## src/rtl/sram_access_ctrl.sv

```systemverilog
// sram_access_ctrl: runs each MEM-stage 32-bit load/store as two halfword accesses
// (low half first) on an async 16-bit SRAM, stalling the pipeline until done.
module sram_access_ctrl #(
    parameter int ADDR_BASE   = 1024,
    parameter int WAIT_CYCLES = 2,
    parameter int SRAM_ADDR_W = 18
) (
    input  logic                   clk,
    input  logic                   rst,
    input  logic [31:0]            alu_res_in,
    input  logic [31:0]            val_rm_in,
    input  logic                   mem_read_enable_in,
    input  logic                   mem_write_enable_in,
    output logic [31:0]            read_data_out,
    output logic                   ready_out,
    output logic                   freeze_out,
    output logic [SRAM_ADDR_W-1:0] sram_addr,
    output logic [15:0]            sram_dq_out,
    output logic                   sram_dq_oe,
    input  logic [15:0]            sram_dq_in,
    output logic                   sram_we_n,
    output logic                   sram_oe_n
);
    localparam int CW = (WAIT_CYCLES > 0) ? $clog2(WAIT_CYCLES + 1) : 1;
    localparam logic [CW-1:0] LAST = CW'(WAIT_CYCLES);
    localparam int WW = SRAM_ADDR_W - 1;

    typedef enum logic [1:0] {IDLE, LO, HI, DONE} state_t;

    state_t        state, state_nxt;
    logic [CW-1:0] cnt;
    logic          wr_q;
    logic [WW-1:0] word_q;
    logic [31:0]   data_q;
    logic [15:0]   lo_q;
    logic          req, phase, last;

    assign req = mem_read_enable_in | mem_write_enable_in;

    always_ff @(posedge clk or negedge rst) begin
        if (!rst) state <= IDLE;
        else      state <= state_nxt;
    end

    always_comb begin
        phase       = (state == LO) || (state == HI);
        last        = cnt == LAST;
        state_nxt   = state == IDLE ? (req ? LO : IDLE) :
                      state == DONE ? IDLE :
                      last ? state_t'(state + 2'd1) : state;
        freeze_out  = (state == IDLE && req && rst) || phase;
        ready_out   = state == DONE;
        sram_we_n   = !(phase && wr_q);
        sram_oe_n   = !(phase && !wr_q);
        sram_dq_oe  = phase && wr_q;
        sram_addr   = {word_q, state == HI};
        sram_dq_out = state == HI ? data_q[31:16] : data_q[15:0];
    end

    // Phase counter restarts at zero on entry to each halfword phase.
    always_ff @(posedge clk or negedge rst) begin
        if (!rst) begin
            cnt           <= '0;
            wr_q          <= 1'b0;
            word_q        <= '0;
            data_q        <= '0;
            lo_q          <= '0;
            read_data_out <= '0;
        end else begin
            cnt <= (phase && !last) ? cnt + 1'b1 : '0;
            if (state == IDLE && req) begin
                wr_q   <= mem_write_enable_in;
                word_q <= WW'((alu_res_in - 32'(ADDR_BASE)) >> 2);
                data_q <= val_rm_in;
            end
            if (state == LO && last) lo_q <= sram_dq_in;
            if (state == HI && last && !wr_q) read_data_out <= {sram_dq_in, lo_q};
        end
    end
endmodule
```

## config.mk

```make
export PLATFORM = ihp-sg13g2
export DESIGN_NAME = sram_access_ctrl
export DESIGN_NICKNAME = d
export VERILOG_FILES = /design/src/rtl/sram_access_ctrl.sv
export SDC_FILE = /design/constraint.sdc
export NUM_CORES = 1
export LEC_CHECK = 0
export BUFFER_PORTS_ARGS = -buffer_cell sg13g2_buf_4
export CAP_MARGIN = 20
export CORE_MARGIN = 25
export CORE_UTILIZATION = 46
export CTS_CLUSTER_DIAMETER = 200
export DETAILED_ROUTE_END_ITERATION = 8
export GPL_ROUTABILITY_DRIVEN = 0
export GPL_TIMING_DRIVEN = 0
export HOLD_SLACK_MARGIN = 0.05
export PLACE_DENSITY = 0.78
export SYNTH_ARGS = -nofsm -noshare
export SYNTH_HDL_FRONTEND = slang
export SYNTH_SLANG_ARGS = --single-unit
```

## constraint.sdc

```tcl
create_clock -name clk -period 0.98 [get_ports clk]
set_clock_uncertainty 0.05 [all_clocks]
set_input_delay 0.196 -clock clk [delete_from_list [all_inputs] [get_ports clk]]
set_output_delay 0.196 -clock clk [all_outputs]
set_load 0.05 [all_outputs]
```

# == Word-level counts from Yosys, hierarchy flattened ==
# Index checks and enable logic that the tools add are counted.
# totals
regBits,102
input_bits,84
out_inout_bits,71
elab_cells,37
# classes
n_addsub,3
n_eq_ne,4
mux,6
n_bitwise,1
reduce_logical,16
# ops
operator,count
subtractor 19 x 11 -> 19 bit (second input constant),1
two-way mux 16 bit,1
logical AND 1 bit,8
two-way mux 2 bit,4
== test 2 bit (second input constant),3
adder 2 x 1 -> 2 bit (second input constant),2
zero test 1 bit,4
nonzero test 3 bit,1
== test 2 x 1 -> 1 bit (second input constant),1
zero test 2 bit,1
logical OR 1 bit,2
two-way mux 1 bit,1
OR 1 bit,1

# == Depth between registers and ports, before layout ==
# Gate-level depths: netlist of the first run.
# logic_depth
word_depth,4
mapped_depth,6
ltp_nobuf,4

# == Worst setup path before layout of the first run ==
# OpenSTA, ideal clock, no wires.
# synth_path
kind,flip-flop to output port
from,register state[1]
to,output freeze_out
arrival_time_ns,0.901
t_required_ns,0.734
path_slack_ns,-0.167
path_stages_with_launch,6
path_buffers,2
path_cell_list,dfrbpq_1 nor2_1 nor2b_1 buf_4 buf_2 a21o_1
# synth_via
elab_chain_len,4
elab_cells_between_ends,7
classes_between,2 x eq/ne; 5 x reduce/logical
# synth_lines
item,line,source
from (decl),30,"state_t state, state_nxt;"
from (signal assigned),42,else state <= state_nxt;
zero test 2 bit,51,freeze_out = (state == IDLE && req && rst) || phase;
logical AND 1 bit (2 in series),51,
logical OR 1 bit (*),51,
to (decl),16,"output logic freeze_out,"
# Every way passes the cells marked *; elsewhere a longest branch is shown, timed or not.

# == Worst setup path in the final report of the first run ==
# layout_path
from,register state[0]
to,output sram_dq_out[4]
# layout_via
elab_chain_len,2
# layout_lines
item,line,source
== test 2 bit,57,sram_dq_out = state == HI ? data_q[31:16] : data_q[15:0];
two-way mux 16 bit,57,
to (decl),18,"output logic [15:0] sram_dq_out,"
# Every way passes these cells.

==> run_results.csv, run 1 <==
group,metric,value,unit
run_status,status,"finished with violations",
run_status,violations,"max-fanout violations, negative setup slack",
synthesis,syn_inst,276,
route,avgRoutedWirePerCell,37.0,um
power_and_ir_drop,power_density,1630,nW/um^2
grt,grt_max_degree,17,
placed_design,dpl.cell_count,444,
cts,clk_path_buf_depth,2,
route,wirelength_metal2,11400,um
route,firstDrtPassIters,4,
route,dr_wl_metal3,8950,um
grt,grt_pass1_wl,29200,um
grt,grt_pass1_vias,3616,
timing,drv_fanout,1,
synthesis,synth_top_area_share,65.0,%
die,dieArea,32100,sq um
placed_design,dp_hpwl,13500,um
worst_hold_path,hold_class,"in -> reg",
cts,cts_tree,"done",
grt,track_usage,8.39,%
timing,rsz0062_at_grt,"yes",
die,fp-row-count,33,
synthesis,synth_fp_nets,360,
timing,tightest_slew,309,ps
placed_design,dpl-instance-area,9980,sq um
route,drtIter0Drc,148,
timing,setup_ws,-477,ps
timing,finalWorstPathRequiredPeriod,1460,ps
route,viasPerCell,5.82,
placed_design,port-buffer-count,139,
worst_setup_path,cp_max_fo,6,
synthesis,synth_simple_gate_area_share,3.97,%
cts,clk_pin_slew,40,ps
finish,instances_no_fill,566,
synthesis,yosys-top-cells-area,"dfrbpq_1, mux2_1, buf_8, nor2_1, a21oi_1",
power_and_ir_drop,leakage,0.380,uW
finish,fin_nets,642,
timing,drv_slew,0,
worst_setup_path,slowest_delay,220,ps
die,die_y,179,um
die,well_tap_count,0,
cts,htree_levels,4,
timing,min_period_over_period,149,%
cts,clkSinkCount,102,
route,vias,3292,
power_and_ir_drop,ir_drop,9.78,mV
power_and_ir_drop,total_power,20900,uW
grt,grt.overflow.total,0,
finish,nFillCells,478,
grt,antenna_found_initial,0,
timing,fmax,0.686,GHz
flow_run,maxCapViolCount,0,
synthesis,synth_seq_area_share,65.0,%
worst_setup_path,cp.buffers_inverters,4,
synthesis,yosysWarnings,1,
synthesis,avgSynthCellArea,27.8,sq um
route,ant_nets,0,
worst_setup_path,crit_family,"buffers and inverters",
timing,relSlewSlack,87.7,%
die,core,16000,sq um
die,start_util,47.9,%
worst_setup_path,critPathSlowestCell,"mux2_2",
route,wl_metal4,571,um
route,wl,21000,um
synthesis,netlist_area,7690,sq um
die,io_pins,155,
route,drc_errors,0,
worst_setup_path,worstSetupStartpointType,"flip-flop",
cts,clk_latency,330,ps
synthesis,ys_ff_latch,102,
cts,cts-root-buf,"buf_4",
finish,design_area,12800,sq um
finish,syn_to_final_growth,67.2,%
worst_setup_path,path_cells,"nand2b_2 > buf_8 > buf_16 > buf_4 > mux2_2 > buf_8",
placed_design,dp_slack,-656,ps
worst_setup_path,cp-end-kind,"primary output",
worst_setup_path,crit_top_cell,"buf_8",
synthesis,synth-compound-area-share,1.35,%
worst_setup_path,cp_data_required_time,730,ps
synthesis,synthFlopType,"dfrbpq_1",
synthesis,synth_top_area_cell,"dfrbpq_1",
die,die_w,179,um
synthesis,synth_cell_types,23,
synthesis,synth_xor_area_share,1.32,%
timing,setup_viol,116,
synthesis,synthMuxAreaShare,25.3,%
synthesis,synth_comb_area_leader,"multiplexers",
synthesis,yosys-top-cells-count,"mux2_1, dfrbpq_1, nor2_1",
finish,drive_above_1_share,41.5,%
cts,numCtsBuffers,17,
timing,finalHoldViolCount,0,
worst_setup_path,arrival,1210,ps
finish,diodes,0,
timing,hold_ws,93.7,ps
worst_setup_path,crit_type,"reg -> out",
synthesis,post-synth-top-count-cell,"mux2_1",
-- cells in the final DEF, fill, tap and decap left out, drive strengths merged --
cell type	n
o21ai	3
and2	2
nor2b	3
nand3b	1
mux2	107
dfrbpq	102
nor2	11
a21oi	7
xor2	3
nor3	5
dlygate4sd3	63
a21o	1
nand2	6
inv	14
xnor2	4
nand2b	4
nor4	1
buf	229
-- path summary, 6_finish.rpt --
kind | start | to | slack, ps | cells after the start
max | state[0] | sram_dq_out[4] | -480 | 6
min | alu_res_in[15] | word_q[13] | 90 | 3
max reg2reg | state[1] | data_q[9] | -400 | 12
min reg2reg | cnt[1] | cnt[1] | 260 | 1
max in group asynchronous | rst | read_data_out[3] | 130 | 5
min in group asynchronous | rst | read_data_out[27] | 320 | 3
-- area by class of cell --
type                    count  area [sq um]  area share, %
flip-flops and latches    102          5000           38.9
inverters                   4          30.8          0.240
clock buffers              17           392           3.05
plain buffers              11           390           3.04
clock inverters            10          54.4          0.424
repair buffers            264          4450           34.6
multi-input cells         158          2530           19.7
-- logic make-up (layout without fill, tap and decap cells) --
logic type,Yosys count,after routing
multiplexers,107,107
flip-flops,102,102
AND/OR/NAND/NOR,33,33
buffers and inverters,16,306
AO/OA/AOI/OAI,11,11
XOR/XNOR,7,7
-- report_power, final --
group / internal [uW] / total [uW] / switching (uW)
clock network: 1260 / 2310 / 1050
logic: 5140 / 9550 / 4410
registers: 8290 / 9090 / 799
total: 14700 / 20900 / 6260
-- state kept, by name, indices dropped and copies added, names as in the netlist --
signal and cells:
read_data_out 32, data_q 32, wr_q 1, lo_q 16, state 2, cnt 2
word_q 17
-- metal layers --
| metal | GRT usage, % | vias to the layer above | part of all wire (%) |
|---|---|---|---|
| Metal1 | - | 1635 | - |
| Metal2 | 21.3 | 1595 | 55 |
| Metal3 | 13.1 | 62 | 43 |
| Metal4 | 0 | 0 | 2.7 |
| Metal5 | 0 | - | 0 |
-- tightest hold or removal path, stage by stage --
cell and delay (ps):
buf_4 60, xnor2_1 120, a21oi_2 60
-- repair_timing --
item	in CTS	in global routing
pin swaps	3	0
gates resized for setup	97	30
hold endpoints to repair	79	0
hold buffers	63	0
setup endpoints to repair	124	125
setup buffers	18	17
cloned	0	0
-- stage by stage --
step                      TNS [ps]  util [%]
after floorplan               -647         -
after global placement      -21920      60.9
after detailed placement    -52660      62.2
after CTS                   -17120      78.6
after global routing        -33910      80.1
final                       -27150      80.1
Power figures use the tool's default switching activity.
==> run 2: changes to the inputs <==
--- a/config.mk
+++ b/config.mk
@@ -7,14 +7,16 @@
 export LEC_CHECK = 0
 export BUFFER_PORTS_ARGS = -buffer_cell sg13g2_buf_4
 export CAP_MARGIN = 20
+export CELL_PAD_IN_SITES_DETAIL_PLACEMENT = 0
+export CELL_PAD_IN_SITES_GLOBAL_PLACEMENT = 1
 export CORE_MARGIN = 25
-export CORE_UTILIZATION = 46
+export CORE_UTILIZATION = 38
 export CTS_CLUSTER_DIAMETER = 200
 export DETAILED_ROUTE_END_ITERATION = 8
 export GPL_ROUTABILITY_DRIVEN = 0
 export GPL_TIMING_DRIVEN = 0
-export HOLD_SLACK_MARGIN = 0.05
-export PLACE_DENSITY = 0.78
+export HOLD_SLACK_MARGIN = 0.08
+export PLACE_DENSITY_LB_ADDON = 0.1
 export SYNTH_ARGS = -nofsm -noshare
 export SYNTH_HDL_FRONTEND = slang
 export SYNTH_SLANG_ARGS = --single-unit
==> run 2 against run 1 <==
The flow still finishes with violations (max-fanout violations, negative setup slack); clock-buffer cell count stayed put; combinational power down 2.9%; final cell count down 0.35%; register-to-register slack better by 50 ps; critical endpoint is now sram_dq_out[12]; largest cell class unchanged.
==> run_results.csv, run 2 (synthesis gave the netlist of run 1 again) <==
group,metric,value,unit
run_status,status,"finished with violations",
run_status,violations,"max-fanout violations, negative setup slack",
cts,clk_latency,290,ps
worst_hold_path,holdPathStages,3,
grt,top_usage_layer,"Metal2",
die,dieArea,36900,sq um
route,drc_errors,0,
flow_run,maxCapViolCount,0,
power_and_ir_drop,power_frac_comb,42.2,%
worst_hold_path,hp-start,"alu_res_in[16]",
finish,top_regs,"data_q: 32 flops, read_data_out: 32 flops, word_q: 17 flops",
power_and_ir_drop,seqPwrFrac,40.9,%
cts,clk_pin_slew,30,ps
grt,grt_pass1_vias,3515,
cts,cts_tree,"done",
worst_setup_path,r2r_start,"state[0]",
placed_design,dp_slack,-648,ps
placed_design,dpl.cell_count,446,
route,drtIter0Drc,138,
die,die_w,192,um
timing,finalHoldViolCount,0,
worst_setup_path,cp_data_required_time,730,ps
timing,relSlewSlack,90.2,%
grt,grt_max_degree,17,
finish,instances_no_fill,564,
timing,tightest_slew,245,ps
grt,antenna_found_initial,0,
grt,grt_use_metal2,17.3,%
die,die_y,192,um
worst_setup_path,cp-end-kind,"primary output",
power_and_ir_drop,intPower,15800,uW
power_and_ir_drop,swShare,27.9,%
route,firstDrtPassIters,4,
worst_hold_path,hold_class,"in -> reg",
timing,fmax,0.718,GHz
timing,drv_slew,0,
timing,setup_viol,114,
worst_setup_path,ff2ff_setup_slack,-350,ps
cts,htree_levels,4,
power_and_ir_drop,ir_drop,11.3,mV
placed_design,dp_hpwl,13400,um
timing,drv_fanout,1,
die,start_util,38.8,%
power_and_ir_drop,p_sw,6140,uW
worst_setup_path,reg2reg_to,"data_q[18]",
worst_hold_path,min_to,"word_q[14]",
finish,drive_above_1_share,42.4,%
grt,grt.overflow.total,0,
grt,track_usage,6.82,%
route,avgRoutedWirePerCell,32.4,um
grt,grtUsagemetal4,0,%
finish,syn_to_final_growth,72.7,%
route,wl,18300,um
die,fp-row-count,37,
placed_design,port-buffer-count,139,
timing,min_period_over_period,142,%
die,core,19800,sq um
timing,rsz0062_at_grt,"yes",
worst_setup_path,arrival,1150,ps
timing,finalWorstPathRequiredPeriod,1390,ps
worst_setup_path,crit_type,"reg -> out",
power_and_ir_drop,power_density,1660,nW/um^2
timing,setup_ws,-414,ps
power_and_ir_drop,leakage,0.587,uW
worst_setup_path,worstSetupStartpointType,"flip-flop",
die,well_tap_count,0,
route,vias,3023,
cts,numCtsBuffers,17,
cts,cts-root-buf,"buf_8",
cts,clk_path_buf_depth,2,
worst_setup_path,r2r_cells,11,
finish,final_cell_mix,"buf_4, dfrbpq_1, mux2_1",
power_and_ir_drop,clockPowerShare,16.9,%
route,viasPerCell,5.36,
cts,clkSinkCount,102,
worst_setup_path,cp_max_fo,8,
finish,nFillCells,820,
finish,diodes,0,
finish,fin_nets,640,
grt,grt_pass1_wl,27200,um
route,ant_nets,0,
die,io_pins,155,
finish,final_common_cell,"buf_4",
grt,metal3_usage,10.7,%
[run 2: cell count changes in the layout (fill, tap and decap cells not counted), sizes merged]
cell and delta:
buf -1, dlygate4sd3 -1
[run 2: final cells by class]
| type | instances | area, sq um | share of cell area (%) |
|---|---|---|---|
| timing repair buffer | 262 | 4490 | 33.8 |
| sequential | 102 | 5000 | 37.7 |
| clock buffer | 17 | 749 | 5.65 |
| buffer | 11 | 434 | 3.27 |
| inverter | 4 | 34.5 | 0.260 |
| clock inverter | 10 | 54.4 | 0.410 |
| multi-input combinational | 158 | 2510 | 18.9 |
[run 2: worst max-delay path by stage]
stage               cells after the start              end     start  slack, ps
global placement                        3       freeze_out       rst       -470
finish                                  7  sram_dq_out[12]  state[0]       -410
CTS                                     7   sram_dq_out[9]  state[0]       -430
global route                            7  sram_dq_out[10]  state[0]       -460
detailed placement                      7  sram_dq_out[12]  state[0]       -650
floorplan                               5       freeze_out  state[1]        -20
[run 2: what timing repair did]
| item | in CTS | in global routing |
|---|---|---|
| setup endpoints to repair | 139 | 122 |
| setup buffers | 22 | 10 |
| pin swaps | 3 | 3 |
| resized for setup | 113 | 19 |
| endpoints found under the hold margin | 78 | 0 |
| hold buffers | 62 | 0 |
[run 2: worst max-delay path: stages (launching register included)]
cell and delay, ps:
dfrbpq_2 180, nand2b_2 120, buf_8 90, buf_16 70, buf_16 70, buf_16 70, mux2_2 150, buf_8 100
[run 2: stage by stage]
| step | total power [uW] | TNS [ps] | cell area [sq um] | hold WS, ps | utilization (%) |
|---|---|---|---|---|---|
| final | 22000 | -23770 | 13300 | 103 | 67.0 |
| after floorplan | 13500 | -647 | 7750 | 198 | - |
| after detailed placement | 16200 | -58800 | 10000 | 224 | 50.5 |
| after global placement | 16000 | -25770 | 9770 | 209 | 49.3 |
| after CTS | 22000 | -18680 | 13000 | 88.1 | 65.5 |
| after global routing | 22800 | -27970 | 13300 | 99.5 | 67.0 |
[run 2: power groups by stage]
stage               Combinational, uW  Clock [uW]  Sequential, uW
floorplan                        3300           0           10200
global route                     9740        3950            9150
CTS                              9260        3790            9000
finish                           9270        3720            8980
global placement                 7050           0            8970
detailed placement               7200           0            9010
[run 2: layer usage]
metal	share of wire [%]	wire length (um)
Metal2	56	10200
Metal3	44	7980
Metal4	0.27	50
Metal5	0	0
==> run 3: changes to the inputs <==
==> constraint.sdc (replaced) <==
create_clock -name clk -period 0.98 [get_ports clk]
set_clock_uncertainty 0.05 [all_clocks]
set_input_delay 0.196 -clock clk [delete_from_list [all_inputs] [get_ports clk]]
set_output_delay 0.196 -clock clk [all_outputs]
set_load 0.1 [all_outputs]
==> run 3 against run 2 <==
The flow still finishes with violations (max-fanout violations, negative setup slack); sequential power is 0.7% higher; sequential share of layout area is 1.3 points lower; wire length is 1.7% higher; highest routed layer unchanged; combinational power is 39% higher; utilization is 2.4 points higher; critical path type unchanged; worst hold slack better by 23 ps; power is 17% higher; die area stayed put; via count is 0.13% higher.
==> run_results.csv, run 3 (synthesis gave the netlist of run 1 again) <==
group,metric,value,unit
finish,design_area,13700,sq um
finish,top_regs,"data_q: 32 flops, read_data_out: 32 flops, word_q: 17 flops",
worst_setup_path,crit_type,"reg -> out",
finish,diodes,0,
timing,min_period_over_period,146,%
route,wl_metal4,24,um
worst_hold_path,hold_class,"in -> reg",
grt,antenna_found_initial,0,
route,wirelength_metal2,10500,um
placed_design,dp_slack,-754,ps
die,well_tap_count,0,
finish,multiInputGateArea,2560,sq um
cts,clk_latency,300,ps
worst_hold_path,hp-start,"alu_res_in[14]",
power_and_ir_drop,leakage,0.570,uW
finish,seq_area,5000,sq um
die,die_w,192,um
power_and_ir_drop,power_density,1870,nW/um^2
timing,relSlewSlack,89.3,%
flow_run,maxCapViolCount,0,
power_and_ir_drop,ir_drop,15.9,mV
route,drtIter0Drc,96,
finish,drive_above_1_share,43.8,%
worst_setup_path,r2r_start,"state[1]",
grt,grt.overflow.total,0,
worst_setup_path,cp_max_fo,4,
finish,final_common_cell,"buf_4",
timing,fmax,0.698,GHz
worst_setup_path,worstSetupStartpointType,"flip-flop",
finish,fin_nets,642,
die,die_y,192,um
timing,setup_ws,-454,ps
route,viasPerCell,5.35,
placed_design,dp_hpwl,13400,um
die,io_pins,155,
route,avgRoutedWirePerCell,32.8,um
cts,clkSinkCount,102,
finish,final_cell_mix,"buf_4, dfrbpq_1, mux2_1",
timing,finalHoldViolCount,0,
finish,nFillCells,796,
route,vias,3027,
route,ant_nets,0,
grt,grt_pass1_wl,27200,um
run_status,status,"finished with violations",
run_status,violations,"max-fanout violations, negative setup slack",
worst_setup_path,arrival,1190,ps
die,dieArea,36900,sq um
timing,tightest_slew,268,ps
die,start_util,38.8,%
worst_setup_path,cp-startpoint,"state[1]",
placed_design,dpl-instance-area,10000,sq um
grt,grt_pass1_vias,3533,
timing,rsz0062_at_grt,"yes",
worst_setup_path,cp-end-kind,"primary output",
cts,htree_levels,4,
grt,track_usage,6.85,%
cts,cts-root-buf,"buf_8",
timing,drv_slew,0,
die,fp-row-count,37,
finish,syn_to_final_growth,78.8,%
cts,clk_pin_slew,30,ps
timing,hold_ws,126,ps
route,firstDrtPassIters,4,
route,drc_errors,0,
placed_design,port-buffer-count,139,
grt,grt_max_degree,17,
worst_setup_path,cp_data_required_time,730,ps
timing,finalWorstPathRequiredPeriod,1430,ps
cts,cts_tree,"done",
timing,drv_fanout,1,
cts,numCtsBuffers,17,
die,core,19800,sq um
timing,setup_viol,116,
route,wl,18600,um
cts,clk_path_buf_depth,2,
route,dr_wl_metal3,8040,um
-- run 3: cell count changes in the layout (fill, tap and decap cells not counted), sizes merged --
cell | before | now
dlygate4sd3 | 62 | 64
-- run 3: repair_timing --
item,CTS,global route
hold endpoints to repair,80,0
setup endpoints to repair,122,133
pin swaps,3,3
setup buffers,30,14
gates resized for setup,117,53
hold buffers,64,0
-- run 3: critical path: stages (launching register included) --
cell and delay (ps):
dfrbpq_2 200, nor2_2 90, nor2b_2 160, buf_8 100, buf_16 70, buf_16 60, a21o_2 120, buf_16 90
-- run 3: per-stage QoR --
stage | cells | util [%] | TNS [ps] | power (uW)
2_1_floorplan | 276 | - | -1860 | 16100
3_3_place_gp | 415 | 49.6 | -25980 | 18700
3_5_place_dp | 445 | 50.7 | -44950 | 18800
4_1_cts | 559 | 66.9 | -18870 | 25000
5_1_grt | 566 | 69.4 | -25110 | 26500
6_report | 566 | 69.4 | -22640 | 25600
-- run 3: final timing paths --
check / end / slack [ps] / depth (start not counted)
max: freeze_out / -450 / 7
min: word_q[13] / 130 / 4
max reg2reg: word_q[6] / -220 / 9
min reg2reg: cnt[0] / 220 / 1
max in group asynchronous: lo_q[9] / 120 / 5
min in group asynchronous: word_q[2] / 180 / 2
-- run 3: final cells by class --
class,count,area share (%)
sequential,102,36.4
timing repair buffer,265,36.0
multi-input combinational,158,18.6
clock buffer,17,5.45
buffer,10,2.83
clock inverter,10,0.396
inverter,4,0.290
-- run 3: report_power, final --
part	internal, uW	switching [uW]	total, uW
Combinational	6020	6840	12900
Sequential	8300	742	9040
Clock	2470	1260	3740
Total	16800	8840	25600
-- run 3: layer usage --
layer,part of all wire [%],track usage [%],vias to the layer above
Metal2,57,17.4,1385
Metal5,0,0,-
Metal1,-,-,1634
Metal3,43,10.8,8
Metal4,0.13,0,0
